$ cat src/rtl/bch_dec_err_monitor.sv
// ---------------------------------------------------------------------------
// bch_dec_err_monitor
//   Compares the SD-BCH decoder hard-decision output stream against the
//   aligned golden vector. For each codeword it counts bit errors and flags
//   frame errors. It also keeps saturating running totals for BER/FER reporting.
//
// Ports
//   clk                clock, all state on rising edge
//   in_Srst            synchronous active-high reset (overrides in_en)
//   in_en              clock enable, state holds while low
//   in_start           beat-0 marker of a decoded word
//   in_codeword        decoded bits for this beat
//   in_ref             golden bits for this beat
//   out_word_done      one-cycle pulse, a word has completed
//   out_word_err_bits  bit errors in the last completed word
//   out_frame_err      last completed word had at least one bit error
//   out_sync_err       one-cycle pulse, in_start arrived mid-word
//   out_tot_bit_err    saturating total bit errors
//   out_tot_frame_err  saturating total frame errors
//   out_tot_words      saturating total completed words
//   out_busy           high while a word is in progress
//
// Optional build macro ERR_POS_LOG_EN adds the following ports:
//   out_first_err_beat   first beat index with an error in the completed word
//   out_first_err_valid  the index is meaningful (equals out_frame_err)
// ---------------------------------------------------------------------------
module bch_dec_err_monitor #(
   parameter int unsigned PARALLELISM     = 4,
   parameter int unsigned CW_LEN          = 1020,
   parameter int unsigned BEAT_CNT_LEN    = 10,
   parameter int unsigned WORD_ERR_LEN    = 11,
   parameter int unsigned TOT_BIT_ERR_LEN = 32,
   parameter int unsigned TOT_WORD_LEN    = 16
) (
   input  logic                       clk,
   input  logic                       in_Srst,
   input  logic                       in_en,
   input  logic                       in_start,
   input  logic [PARALLELISM-1:0]     in_codeword,
   input  logic [PARALLELISM-1:0]     in_ref,
   output logic                       out_word_done,
   output logic [WORD_ERR_LEN-1:0]    out_word_err_bits,
   output logic                       out_frame_err,
   output logic                       out_sync_err,
   output logic [TOT_BIT_ERR_LEN-1:0] out_tot_bit_err,
   output logic [TOT_WORD_LEN-1:0]    out_tot_frame_err,
   output logic [TOT_WORD_LEN-1:0]    out_tot_words,
`ifdef ERR_POS_LOG_EN
   output logic [BEAT_CNT_LEN-1:0]    out_first_err_beat,
   output logic                       out_first_err_valid,
`endif
   output logic                       out_busy
);

   localparam int unsigned NUM_BEATS = CW_LEN / PARALLELISM;
   localparam int unsigned BE_W      = $clog2(PARALLELISM + 1);
   localparam logic [BEAT_CNT_LEN-1:0] LAST_BEAT = BEAT_CNT_LEN'(NUM_BEATS - 1);

   typedef enum logic {IDLE = 1'b0, RUN = 1'b1} state_e;

   state_e                     state_q, state_d;
   logic [WORD_ERR_LEN-1:0]    acc_q, acc_d;
   logic [BEAT_CNT_LEN-1:0]    cnt_q, cnt_d;
   logic                       done_q, done_d;
   logic                       sync_q, sync_d;
   logic [WORD_ERR_LEN-1:0]    werr_q, werr_d;
   logic                       ferr_q, ferr_d;
   logic [TOT_BIT_ERR_LEN-1:0] tbit_q, tbit_d;
   logic [TOT_WORD_LEN-1:0]    tframe_q, tframe_d;
   logic [TOT_WORD_LEN-1:0]    twords_q, twords_d;

   logic [PARALLELISM-1:0]     diff;
   logic [BE_W-1:0]            beat_err;
   logic [WORD_ERR_LEN-1:0]    beat_err_ext;
   logic [WORD_ERR_LEN-1:0]    final_acc;
   logic                       complete;
   logic [TOT_BIT_ERR_LEN:0]   tbit_sum;

`ifdef ERR_POS_LOG_EN
   logic                       fseen_q, fseen_d;
   logic [BEAT_CNT_LEN-1:0]    fidx_q, fidx_d;
   logic [BEAT_CNT_LEN-1:0]    final_idx;
   logic [BEAT_CNT_LEN-1:0]    febeat_q, febeat_d;
   logic                       fevalid_q, fevalid_d;
`endif

   // Popcount of the mismatching bits in this beat.
   always_comb begin
      diff     = in_codeword ^ in_ref;
      beat_err = '0;
      for (int unsigned i = 0; i < PARALLELISM; i++) begin
         beat_err = beat_err + BE_W'(diff[i]);
      end
      beat_err_ext = WORD_ERR_LEN'(beat_err);
   end

   // Next-state logic: word sequencing plus completion bookkeeping.
   always_comb begin
      state_d   = state_q;
      acc_d     = acc_q;
      cnt_d     = cnt_q;
      sync_d    = 1'b0;
      complete  = 1'b0;
      final_acc = acc_q + beat_err_ext;
`ifdef ERR_POS_LOG_EN
      fseen_d   = fseen_q;
      fidx_d    = fidx_q;
      final_idx = fseen_q ? fidx_q : cnt_q;
`endif
      if (in_en) begin
         unique case (state_q)
            IDLE: begin
               if (in_start) begin
                  if (NUM_BEATS == 1) begin
                     complete  = 1'b1;
                     final_acc = beat_err_ext;
`ifdef ERR_POS_LOG_EN
                     final_idx = '0;
`endif
                  end else begin
                     state_d = RUN;
                     acc_d   = beat_err_ext;
                     cnt_d   = BEAT_CNT_LEN'(1);
`ifdef ERR_POS_LOG_EN
                     fseen_d = (beat_err != '0);
                     fidx_d  = '0;
`endif
                  end
               end
            end
            RUN: begin
               if (in_start) begin
                  // Drop the partial word and restart with this beat as beat 0.
                  sync_d = 1'b1;
                  acc_d  = beat_err_ext;
                  cnt_d  = BEAT_CNT_LEN'(1);
`ifdef ERR_POS_LOG_EN
                  fseen_d = (beat_err != '0);
                  fidx_d  = '0;
`endif
               end else if (cnt_q == LAST_BEAT) begin
                  complete = 1'b1;
                  state_d  = IDLE;
                  acc_d    = '0;
                  cnt_d    = '0;
`ifdef ERR_POS_LOG_EN
                  fseen_d  = 1'b0;
                  fidx_d   = '0;
`endif
               end else begin
                  acc_d = final_acc;
                  cnt_d = cnt_q + BEAT_CNT_LEN'(1);
`ifdef ERR_POS_LOG_EN
                  if (!fseen_q && beat_err != '0) begin
                     fseen_d = 1'b1;
                     fidx_d  = cnt_q;
                  end
`endif
               end
            end
            default: state_d = IDLE;
         endcase
      end

      done_d   = complete;
      werr_d   = complete ? final_acc : werr_q;
      ferr_d   = complete ? (final_acc != '0) : ferr_q;
      tbit_sum = {1'b0, tbit_q} + (TOT_BIT_ERR_LEN + 1)'(final_acc);
      tbit_d   = tbit_q;
      tframe_d = tframe_q;
      twords_d = twords_q;
      if (complete) begin
         tbit_d = tbit_sum[TOT_BIT_ERR_LEN] ? '1 : tbit_sum[TOT_BIT_ERR_LEN-1:0];
         if (twords_q != '1) twords_d = twords_q + TOT_WORD_LEN'(1);
         if (final_acc != '0 && tframe_q != '1) tframe_d = tframe_q + TOT_WORD_LEN'(1);
      end
`ifdef ERR_POS_LOG_EN
      febeat_d  = febeat_q;
      fevalid_d = fevalid_q;
      if (complete) begin
         fevalid_d = (final_acc != '0);
         febeat_d  = (final_acc != '0) ? final_idx : '0;
      end
`endif
   end

   // Pulse flops take done_d/sync_d every edge; both are 0 when in_en is low.
   always_ff @(posedge clk) begin
      if (in_Srst) begin
         state_q  <= IDLE;
         acc_q    <= '0;
         cnt_q    <= '0;
         done_q   <= 1'b0;
         sync_q   <= 1'b0;
         werr_q   <= '0;
         ferr_q   <= 1'b0;
         tbit_q   <= '0;
         tframe_q <= '0;
         twords_q <= '0;
      end else begin
         state_q  <= state_d;
         acc_q    <= acc_d;
         cnt_q    <= cnt_d;
         done_q   <= done_d;
         sync_q   <= sync_d;
         werr_q   <= werr_d;
         ferr_q   <= ferr_d;
         tbit_q   <= tbit_d;
         tframe_q <= tframe_d;
         twords_q <= twords_d;
      end
   end

`ifdef ERR_POS_LOG_EN
   always_ff @(posedge clk) begin
      if (in_Srst) begin
         fseen_q   <= 1'b0;
         fidx_q    <= '0;
         febeat_q  <= '0;
         fevalid_q <= 1'b0;
      end else begin
         fseen_q   <= fseen_d;
         fidx_q    <= fidx_d;
         febeat_q  <= febeat_d;
         fevalid_q <= fevalid_d;
      end
   end

   assign out_first_err_beat  = febeat_q;
   assign out_first_err_valid = fevalid_q;
`endif

   assign out_word_done     = done_q;
   assign out_word_err_bits = werr_q;
   assign out_frame_err     = ferr_q;
   assign out_sync_err      = sync_q;
   assign out_tot_bit_err   = tbit_q;
   assign out_tot_frame_err = tframe_q;
   assign out_tot_words     = twords_q;
   assign out_busy          = (state_q == RUN);

endmodule

$ cat config.mk
export PLATFORM = ihp-sg13g2
export DESIGN_NAME = bch_dec_err_monitor
export DESIGN_NICKNAME = d
export VERILOG_FILES = /design/src/rtl/bch_dec_err_monitor.sv
export SDC_FILE = /design/constraint.sdc
export NUM_CORES = 1
export LEC_CHECK = 0
export BUFFER_PORTS_ARGS = -buffer_cell sg13g2_buf_1
export CAP_MARGIN = 25
export CORE_ASPECT_RATIO = 0.75
export CORE_MARGIN = 24
export CORE_UTILIZATION = 50
export DETAILED_ROUTE_END_ITERATION = 10
export GPL_TIMING_DRIVEN = 0
export PLACE_DENSITY = 0.72
export SLEW_MARGIN = 20
export SYNTH_ARGS = -nofsm -noshare
export SYNTH_HDL_FRONTEND = slang
export SYNTH_SLANG_ARGS = --single-unit
$ cat constraint.sdc
create_clock -name clk -period 4.88 [get_ports clk]
set_input_delay 0.488 -clock clk [delete_from_list [all_inputs] [get_ports clk]]
set_output_delay 0.488 -clock clk [all_outputs]
set_load 0.01 [all_outputs]
==> impl_metrics.csv, run 1 <==
group,metric,value,unit
sta,finalCriticalPeriod,3.914,ns
synthesis,syn_area,11520,µm²
power_and_ir_drop,p_total,1.979,mW
clocking,numCtsBuffers,17,
synthesis,synthTopCellsByArea,"dfrbpq_1 43%, nor2_1 6.2%, a21oi_1 5.6%, xnor2_1 5.2%, nand2_1 4.7%",
layout,final_util,0.6197,
synthesis,synthCells,789,
global_route,grt_pass1_vias,6132,
sta,setup_viol,0,
clocking,htreeDepth,4,
setup_path,required,5.06,ns
clocking,cts.sinks,100,
power_and_ir_drop,ir_drop,3.369,mV
setup_path,critPathKind,"input port to flop",
synthesis,ys_seq_elements,100,
setup_path,slowest_delay,0.24,ns
power_and_ir_drop,switching_share,0.1669,
hold_path,hold_path_class,"flop to flop",
setup_path,cp.depth,25,
sta,skew,0.005041,ns
setup_path,critPathCapture,"out_tot_bit_err[9]",
synthesis,ys_warn_count,1,
route,first_iter_violations,250,
die,io_pins,91,
route,route.metal3.wl,11.95,mm
place,place_hpwl,20.17,mm
setup_path,arrival,4.09,ns
place,placedCellCount,1012,
power_and_ir_drop,powerDensity,141.8,nW/µm²
clocking,cts_max_path_buffers,2,
setup_path,crit_top_cell,"buf_1",
run_status,violations,"fanout limit",
global_route,grt_pass1_wl,40.24,mm
sta,timing.hold.ws,0.2978,ns
setup_path,critPathBufInv,10,
sta,tns,0,ns
global_route,overflow,0,
setup_path,critPathMaxFanout,8,
place,dpl_cell_area,13140,µm²
die,coreArea,22520,µm²
place,place_congestion,0.4876,
route,dr_wl_metal4,692,µm
synthesis,ys_types,36,
setup_path,critPathLaunchType,"input port",
setup_path,reg2reg_from,"acc_q[1]",
route,via_per_inst,5.817,
place,io_buffers,88,
sta,drv_fanout,1,
clocking,cts-root-buf,"buf_8",
layout,drive_gt1_frac,0.04611,
clocking,clk_latency,0.30,ns
route,first_pass_iters,4,
route,routedWlPerCell,24.52,µm
synthesis,syn_area_per_cell,14.60,µm²
clocking,cts.reportedPaths.clkPinSlew,0.03,ns
global_route,antenna_found_initial,0,
setup_path,critPathSlowestCell,"xnor2_1",
layout,fin_cells,1041,
sta,slew_headroom,0.8054,
setup_path,r2r.worst_path.cells,22,
global_route,grtUsageTotal,0.08586,
layout,num_antenna_cells,0,
power_and_ir_drop,internal_power,1.648,mW
power_and_ir_drop,comb_power_share,0.054,
layout,syn2layout_area_growth,21.12,%
setup_path,worst-r2r-setup-slack,1.51,ns
place,dp_slack,0.7515,ns
route,drc,0,
die,die_x,223.3,µm
synthesis,synth_top_area_cell,"dfrbpq_1",
run_status,status,"complete, but fails checks",
synthesis,ys_seq_area_frac,0.4253,
power_and_ir_drop,pwr-share-seq,0.564,
layout,stdcell_area,13950,µm²
route,wirelength_metal2,12.88,mm
clocking,cts_setup_buffers,0,
setup_path,worstReg2RegEnd,"out_tot_bit_err[9]",
power_and_ir_drop,p_switching,0.3303,mW
sta,hold_viol,0,
sta,tightest_slew,0.4880,ns
setup_path,crit_start,"in_codeword[3]",
power_and_ir_drop,pwr-share-clk,0.382,
sta,post-route-period-util,0.8021,
clocking,cts_resized,0,
die,die_area,40070,µm²
sta,slew_viol_final,0,
power_and_ir_drop,p_leak,589.0,nW
route,dr_total_vias,6056,
sta,timing.final.ws_setup,0.9659,ns
setup_path,crit_family,"buffers and inverters",
global_route,grt_max_degree,17,
layout,multiInputGateArea,5911,µm²
die,initial_core_util,0.5116,
route,ant_nets,0,
layout,register_area,4899,µm²
sta,rsz0062_at_grt,"no",
job,maxCapViolations,0,
die,num_rows,34,
clocking,ctsHoldBuffers,0,
die,taps,0,
synthesis,synth_top_area_frac,0.4253,
route,highest_layer,"Metal4",
route,drt_wl_total,25.52,mm
die,dieHeight,179.5,µm
layout,finalNetCount,1043,
clocking,cts_tree,"done",
layout,num-fill-cells,1239,
sta,fmax,255.5,MHz
setup_path,cp-end-kind,"flop",
-- sequential cells by signal, indices dropped and copies added, names as in the netlist --
signal	cells
out_tot_bit_err	32
out_tot_words	16
acc_q	11
out_word_done	1
out_sync_err	1
out_busy	1
out_frame_err	1
cnt_q	10
out_tot_frame_err	16
out_word_err_bits	11
-- worst reg2reg max path, stage delays in order, from the launching register on --
cell	delay, ns
dfrbpq_1	0.20
inv_1	0.14
o21ai_1	0.11
a221oi_1	0.27
xnor2_1	0.17
buf_8	0.11
buf_1	0.17
a22oi_1	0.12
buf_4	0.12
a21oi_2	0.14
o21ai_1	0.10
a22oi_1	0.10
buf_2	0.10
buf_1	0.16
nand4_1	0.17
a22oi_1	0.12
buf_4	0.14
a21o_1	0.14
buf_2	0.11
buf_1	0.23
nor3_1	0.10
or4_1	0.20
nand3_1	0.04
-- cells by family (layout without fill, tap and decap cells) --
group                  count (synthesis)  after routing  synth area share
other                                  1            100         0.0006301
AND/OR/NAND/NOR                      343            343            0.2596
XOR/XNOR                              76             76           0.09577
flip-flops                           100            100            0.4253
buffers and inverters                 92            245           0.06096
multiplexers                           5              5          0.007876
AO/OA/AOI/OAI                        172            172            0.1499
-- placed cells by master (no fill, tap or decap) --
| master | Yosys | final |
|---|---|---|
| buf_1 | 47 | 171 |
| dfrbpq_1 | 100 | 100 |
| tiehi | 1 | 100 |
| nor2_1 | 99 | 99 |
| nand2_1 | 74 | 74 |
| a21oi_1 | 71 | 71 |
| o21ai_1 | 54 | 54 |
| inv_1 | 31 | 43 |
| xnor2_1 | 41 | 41 |
| xor2_1 | 35 | 35 |
| nand3_1 | 32 | 32 |
| nor3_1 | 32 | 32 |
| and2_1 | 21 | 21 |
| a22oi_1 | 20 | 20 |
| nand4_1 | 19 | 19 |
| buf_16 | 0 | 16 |
| a221oi_1 | 15 | 15 |
| and4_1 | 9 | 9 |
| nor4_1 | 9 | 9 |
| and3_1 | 9 | 9 |
| a21o_1 | 9 | 9 |
| nand2b_1 | 8 | 8 |
| nor2b_1 | 8 | 8 |
| buf_2 | 7 | 7 |
| mux2_1 | 5 | 5 |
| nor2_2 | 5 | 5 |
| nand2_2 | 5 | 5 |
| buf_8 | 3 | 4 |
| buf_4 | 4 | 4 |
| or2_1 | 4 | 4 |
| a21oi_2 | 3 | 3 |
| or3_1 | 3 | 3 |
| nor3_2 | 2 | 2 |
| nand3b_1 | 1 | 1 |
| and3_2 | 1 | 1 |
| nor2b_2 | 1 | 1 |
| or4_1 | 1 | 1 |
-- power groups by stage --
stage | clock (mW) | sequential, mW | combinational, mW
CTS | 0.769 | 1.12 | 0.106
global placement | 0 | 1.13 | 0.101
floorplan | 0 | 1.13 | 0.0780
finish | 0.755 | 1.12 | 0.107
detailed placement | 0 | 1.13 | 0.105
global route | 0.800 | 1.12 | 0.120
-- cell usage after synthesis --
cell      instances
dfrbpq_1        100
nor2_1           99
nand2_1          74
a21oi_1          71
o21ai_1          54
buf_1            47
xnor2_1          41
xor2_1           35
nand3_1          32
nor3_1           32
inv_1            31
and2_1           21
a22oi_1          20
nand4_1          19
a221oi_1         15
a21o_1            9
and3_1            9
and4_1            9
nor4_1            9
nand2b_1          8
nor2b_1           8
buf_2             7
mux2_1            5
nand2_2           5
nor2_2            5
buf_4             4
or2_1             4
a21oi_2           3
buf_8             3
or3_1             3
nor3_2            2
and3_2            1
nand3b_1          1
nor2b_2           1
or4_1             1
tiehi             1
-- how the worst min path moves through the flow --
stage,startpoint,end,slack (ns),cells after the start
finish,out_word_err_bits[5],out_word_err_bits[5],0.30,2
global route,out_word_err_bits[2],out_word_err_bits[2],0.32,2
CTS,out_word_err_bits[0],out_word_err_bits[0],0.30,2
detailed placement,out_word_err_bits[0],out_word_err_bits[0],0.29,2
global placement,out_word_err_bits[0],out_word_err_bits[0],0.28,2
floorplan,cnt_q[8],cnt_q[8],0.29,2
-- cell type report --
| cell class | count | share of cell area |
|---|---|---|
| multi-input combinational | 596 | 0.4237 |
| timing repair buffer | 124 | 0.06450 |
| clock buffer | 17 | 0.05371 |
| sequential | 100 | 0.3511 |
| tie | 100 | 0.05202 |
| clock inverter | 12 | 0.004681 |
| inverter | 31 | 0.01209 |
| buffer | 61 | 0.03823 |
-- metal layers --
metal / track usage / vias up
Metal5: 0 / -
Metal1: - / 3172
Metal2: 0.2091 / 2752
Metal4: 0.0004499 / 0
Metal3: 0.1423 / 132
Power figures use the tool's default switching activity.
==> run 2: changes to the inputs <==
--- a/config.mk
+++ b/config.mk
@@ -5,6 +5,7 @@
 export SDC_FILE = /design/constraint.sdc
 export NUM_CORES = 1
 export LEC_CHECK = 0
+export ABC_AREA = 1
 export BUFFER_PORTS_ARGS = -buffer_cell sg13g2_buf_1
 export CAP_MARGIN = 25
 export CORE_ASPECT_RATIO = 0.75
@@ -12,7 +13,7 @@
 export CORE_UTILIZATION = 50
 export DETAILED_ROUTE_END_ITERATION = 10
 export GPL_TIMING_DRIVEN = 0
-export PLACE_DENSITY = 0.72
+export PLACE_DENSITY = 0.73
 export SLEW_MARGIN = 20
 export SYNTH_ARGS = -nofsm -noshare
 export SYNTH_HDL_FRONTEND = slang
==> constraint.sdc (replaced) <==
create_clock -name clk -period 3.7 [get_ports clk]
set_input_delay 0.37 -clock clk [delete_from_list [all_inputs] [get_ports clk]]
set_output_delay 0.37 -clock clk [all_outputs]
set_load 0.01 [all_outputs]
==> impl_metrics.csv, run 2 <==
group,metric,value,unit
run_status,status,"complete, but fails checks",
run_status,violations,"fanout limit",
place,dp_slack,-0.1343,ns
die,die_area,36040,µm²
die,initial_core_util,0.5233,
layout,final_common_cell,"buf_1",
sta,fmax,298.1,MHz
layout,num_antenna_cells,0,
layout,finalNetCount,927,
hold_path,hold_path_class,"input port to flop",
synthesis,syn_area_per_cell,14.61,µm²
route,dr_total_vias,5085,
power_and_ir_drop,p_switching,0.4096,mW
route,wirelength_metal2,11.23,mm
sta,tightest_slew,0.5168,ns
sta,slew_viol_final,0,
synthesis,synthSimpleGateAreaFrac,0.2738,
layout,fin_cells,925,
synthesis,synthTopCellsByArea,"dfrbpq_1 49%, nor2_1 6.4%, nand2_1 5.4%, a21oi_1 5.0%, inv_1 4.5%",
synthesis,synthCells,685,
clocking,cts_max_path_buffers,2,
synthesis,synth_flop_cell,"dfrbpq_1",
power_and_ir_drop,pwr-share-seq,0.573,
synthesis,synth-xor-area-share,0.05657,
die,num_rows,31,
place,io_buffers,89,
clocking,clk_latency,0.30,ns
route,first_iter_violations,283,
setup_path,crit_top_cell,"nand2_2",
clocking,cts_tree,"done",
synthesis,syn_area,10010,µm²
power_and_ir_drop,internal_power,2.158,mW
power_and_ir_drop,comb_power_share,0.043,
layout,stdcell_area,12360,µm²
power_and_ir_drop,ir_drop,3.216,mV
global_route,grtUsageTotal,0.08063,
layout,num-fill-cells,984,
sta,timing.final.ws_setup,0.3460,ns
clocking,cts.sinks,100,
setup_path,cp-end-kind,"flop",
global_route,grt_max_degree,17,
synthesis,synth_comb_area_leader,"simple AND/OR/NAND/NOR gates",
job,maxCapViolations,0,
layout,layout_common_cells,"131 x buf_1, 100 x dfrbpq_1, 100 x tiehi, 95 x inv_1, 88 x nor2_1",
synthesis,yosys-top-cells-count,"100 x dfrbpq_1, 88 x nor2_1, 83 x inv_1",
setup_path,arrival,3.53,ns
synthesis,synth_mux_area_frac,0,
layout,drive_gt1_frac,0.05946,
place,dpl_cell_area,11520,µm²
synthesis,synth_most_common_cell,"dfrbpq_1",
layout,largest_register_ffs,32,
setup_path,critPathLaunchType,"input port",
route,via_per_inst,5.497,
power_and_ir_drop,p_leak,479.7,nW
sta,hold_viol,0,
global_route,grt_pass1_vias,5053,
die,taps,0,
setup_path,critPathKind,"input port to flop",
clocking,cts-root-buf,"buf_8",
route,route.metal3.wl,9.494,mm
sta,drv_fanout,1,
global_route,grt_pass1_wl,33.38,mm
die,die_x,211.4,µm
clocking,ctsHoldBuffers,0,
setup_path,required,3.87,ns
route,ant_nets,0,
synthesis,ys_types,32,
die,coreArea,19120,µm²
sta,skew,0.004742,ns
power_and_ir_drop,powerDensity,207.7,nW/µm²
place,place_congestion,0.5131,
global_route,overflow,0,
synthesis,synth_compound_area_frac,0.1153,
synthesis,synth_top_area_cell,"dfrbpq_1",
synthesis,synth_top_area_frac,0.4895,
die,dieHeight,170.5,µm
route,routedWlPerCell,23.29,µm
setup_path,critPathMaxFanout,8,
route,dr_wl_metal4,812,µm
sta,rsz0062_at_grt,"no",
power_and_ir_drop,switching_share,0.1595,
place,placedCellCount,893,
setup_path,critPathSlowestCell,"xor2_1",
setup_path,slowest_delay,0.19,ns
clocking,htreeDepth,4,
power_and_ir_drop,pwr-share-clk,0.384,
sta,slew_headroom,0.7939,
layout,syn2layout_area_growth,23.51,%
die,io_pins,91,
route,drt_wl_total,21.54,mm
route,drc,0,
sta,setup_viol,0,
clocking,cts.reportedPaths.clkPinSlew,0.03,ns
place,place_hpwl,17.52,mm
clocking,numCtsBuffers,17,
synthesis,ys_warn_count,1,
global_route,antenna_found_initial,0,
synthesis,ys_seq_elements,100,
route,first_pass_iters,4,
synthesis,ys_seq_area_frac,0.4895,
sta,finalCriticalPeriod,3.354,ns
sta,post-route-period-util,0.9065,
-- run 2: changes by cell type in the layout (fill, tap and decap cells not counted), moves of 11 or more --
cell      delta
nor3_1      +13
xor2_1      -24
nor2b_1     +21
inv_1       +52
and2_1      -16
xnor2_1     -13
nor2_1      -11
a21oi_1     -17
a221oi_1    -15
buf_1       -40
o21ai_1     -14
-- run 2: timing repair --
| action | in CTS | in global routing |
|---|---|---|
| setup buffers | 0 | 3 |
| resized for setup | 0 | 2 |
| endpoints found under the setup margin | 0 | 16 |
-- run 2: routing by layer --
metal	GRT usage	vias to the layer above	part of all wire
Metal1	-	2686	-
Metal2	0.2013	2259	0.52
Metal3	0.1280	140	0.44
Metal4	0.001977	0	0.038
Metal5	0	-	0
-- run 2: kinds of logic (layout without fill, tap and decap cells) --
family,Yosys count,after routing
compound gates,118,118
other cells,1,100
flops,100,100
xor+xnor,39,39
simple gates,321,321
buf+inv,106,247
-- run 2: cell type report --
class / count / area, µm² / share of cell area
inverter: 84 / 459.0 / 0.03713
tie: 100 / 725.8 / 0.05871
buffer: 22 / 183.3 / 0.01482
timing repair buffer: 112 / 814.7 / 0.06590
clock buffer: 17 / 749.3 / 0.06062
multi-input combinational: 478 / 4465 / 0.3612
clock inverter: 12 / 65.32 / 0.005284
sequential: 100 / 4899 / 0.3963
-- run 2: per-stage QoR --
step                      utilization  setup TNS [ns]  total power, mW  hold WS [ns]
after floorplan                     -               0            1.561        0.2701
after global placement         0.5947               0            1.582        0.2825
after detailed placement       0.6023         -0.8781            1.592        0.2888
after CTS                      0.6449               0            2.582        0.2608
after global routing           0.6464               0            2.641        0.2591
final                          0.6464               0            2.568        0.2747
-- run 2: final timing paths --
check                 start                  end  slack, ns  cells past startpoint
max          in_codeword[1]  out_tot_bit_err[26]       0.35                     28
max reg2reg        acc_q[1]  out_tot_bit_err[26]       0.82                     27
min reg2reg        cnt_q[1]             cnt_q[1]       0.29                      2
min                   in_en             out_busy       0.27                      2
-- run 2: critical path: cells and delay by family --
family	cells	cell delay, ns
buffers and inverters	3	0.37
AOI/OAI and AO/OA	2	0.20
xor gates and xnor gates	3	0.51
and+or+nand+nor	20	2.10
-- run 2: power groups by stage --
stage | Clock [mW] | Sequential [mW] | Combinational (mW)
global route | 1.05 | 1.47 | 0.125
finish | 0.986 | 1.47 | 0.111
global placement | 0 | 1.48 | 0.0972
detailed placement | 0 | 1.48 | 0.107
CTS | 1.00 | 1.47 | 0.108
floorplan | 0 | 1.48 | 0.0767
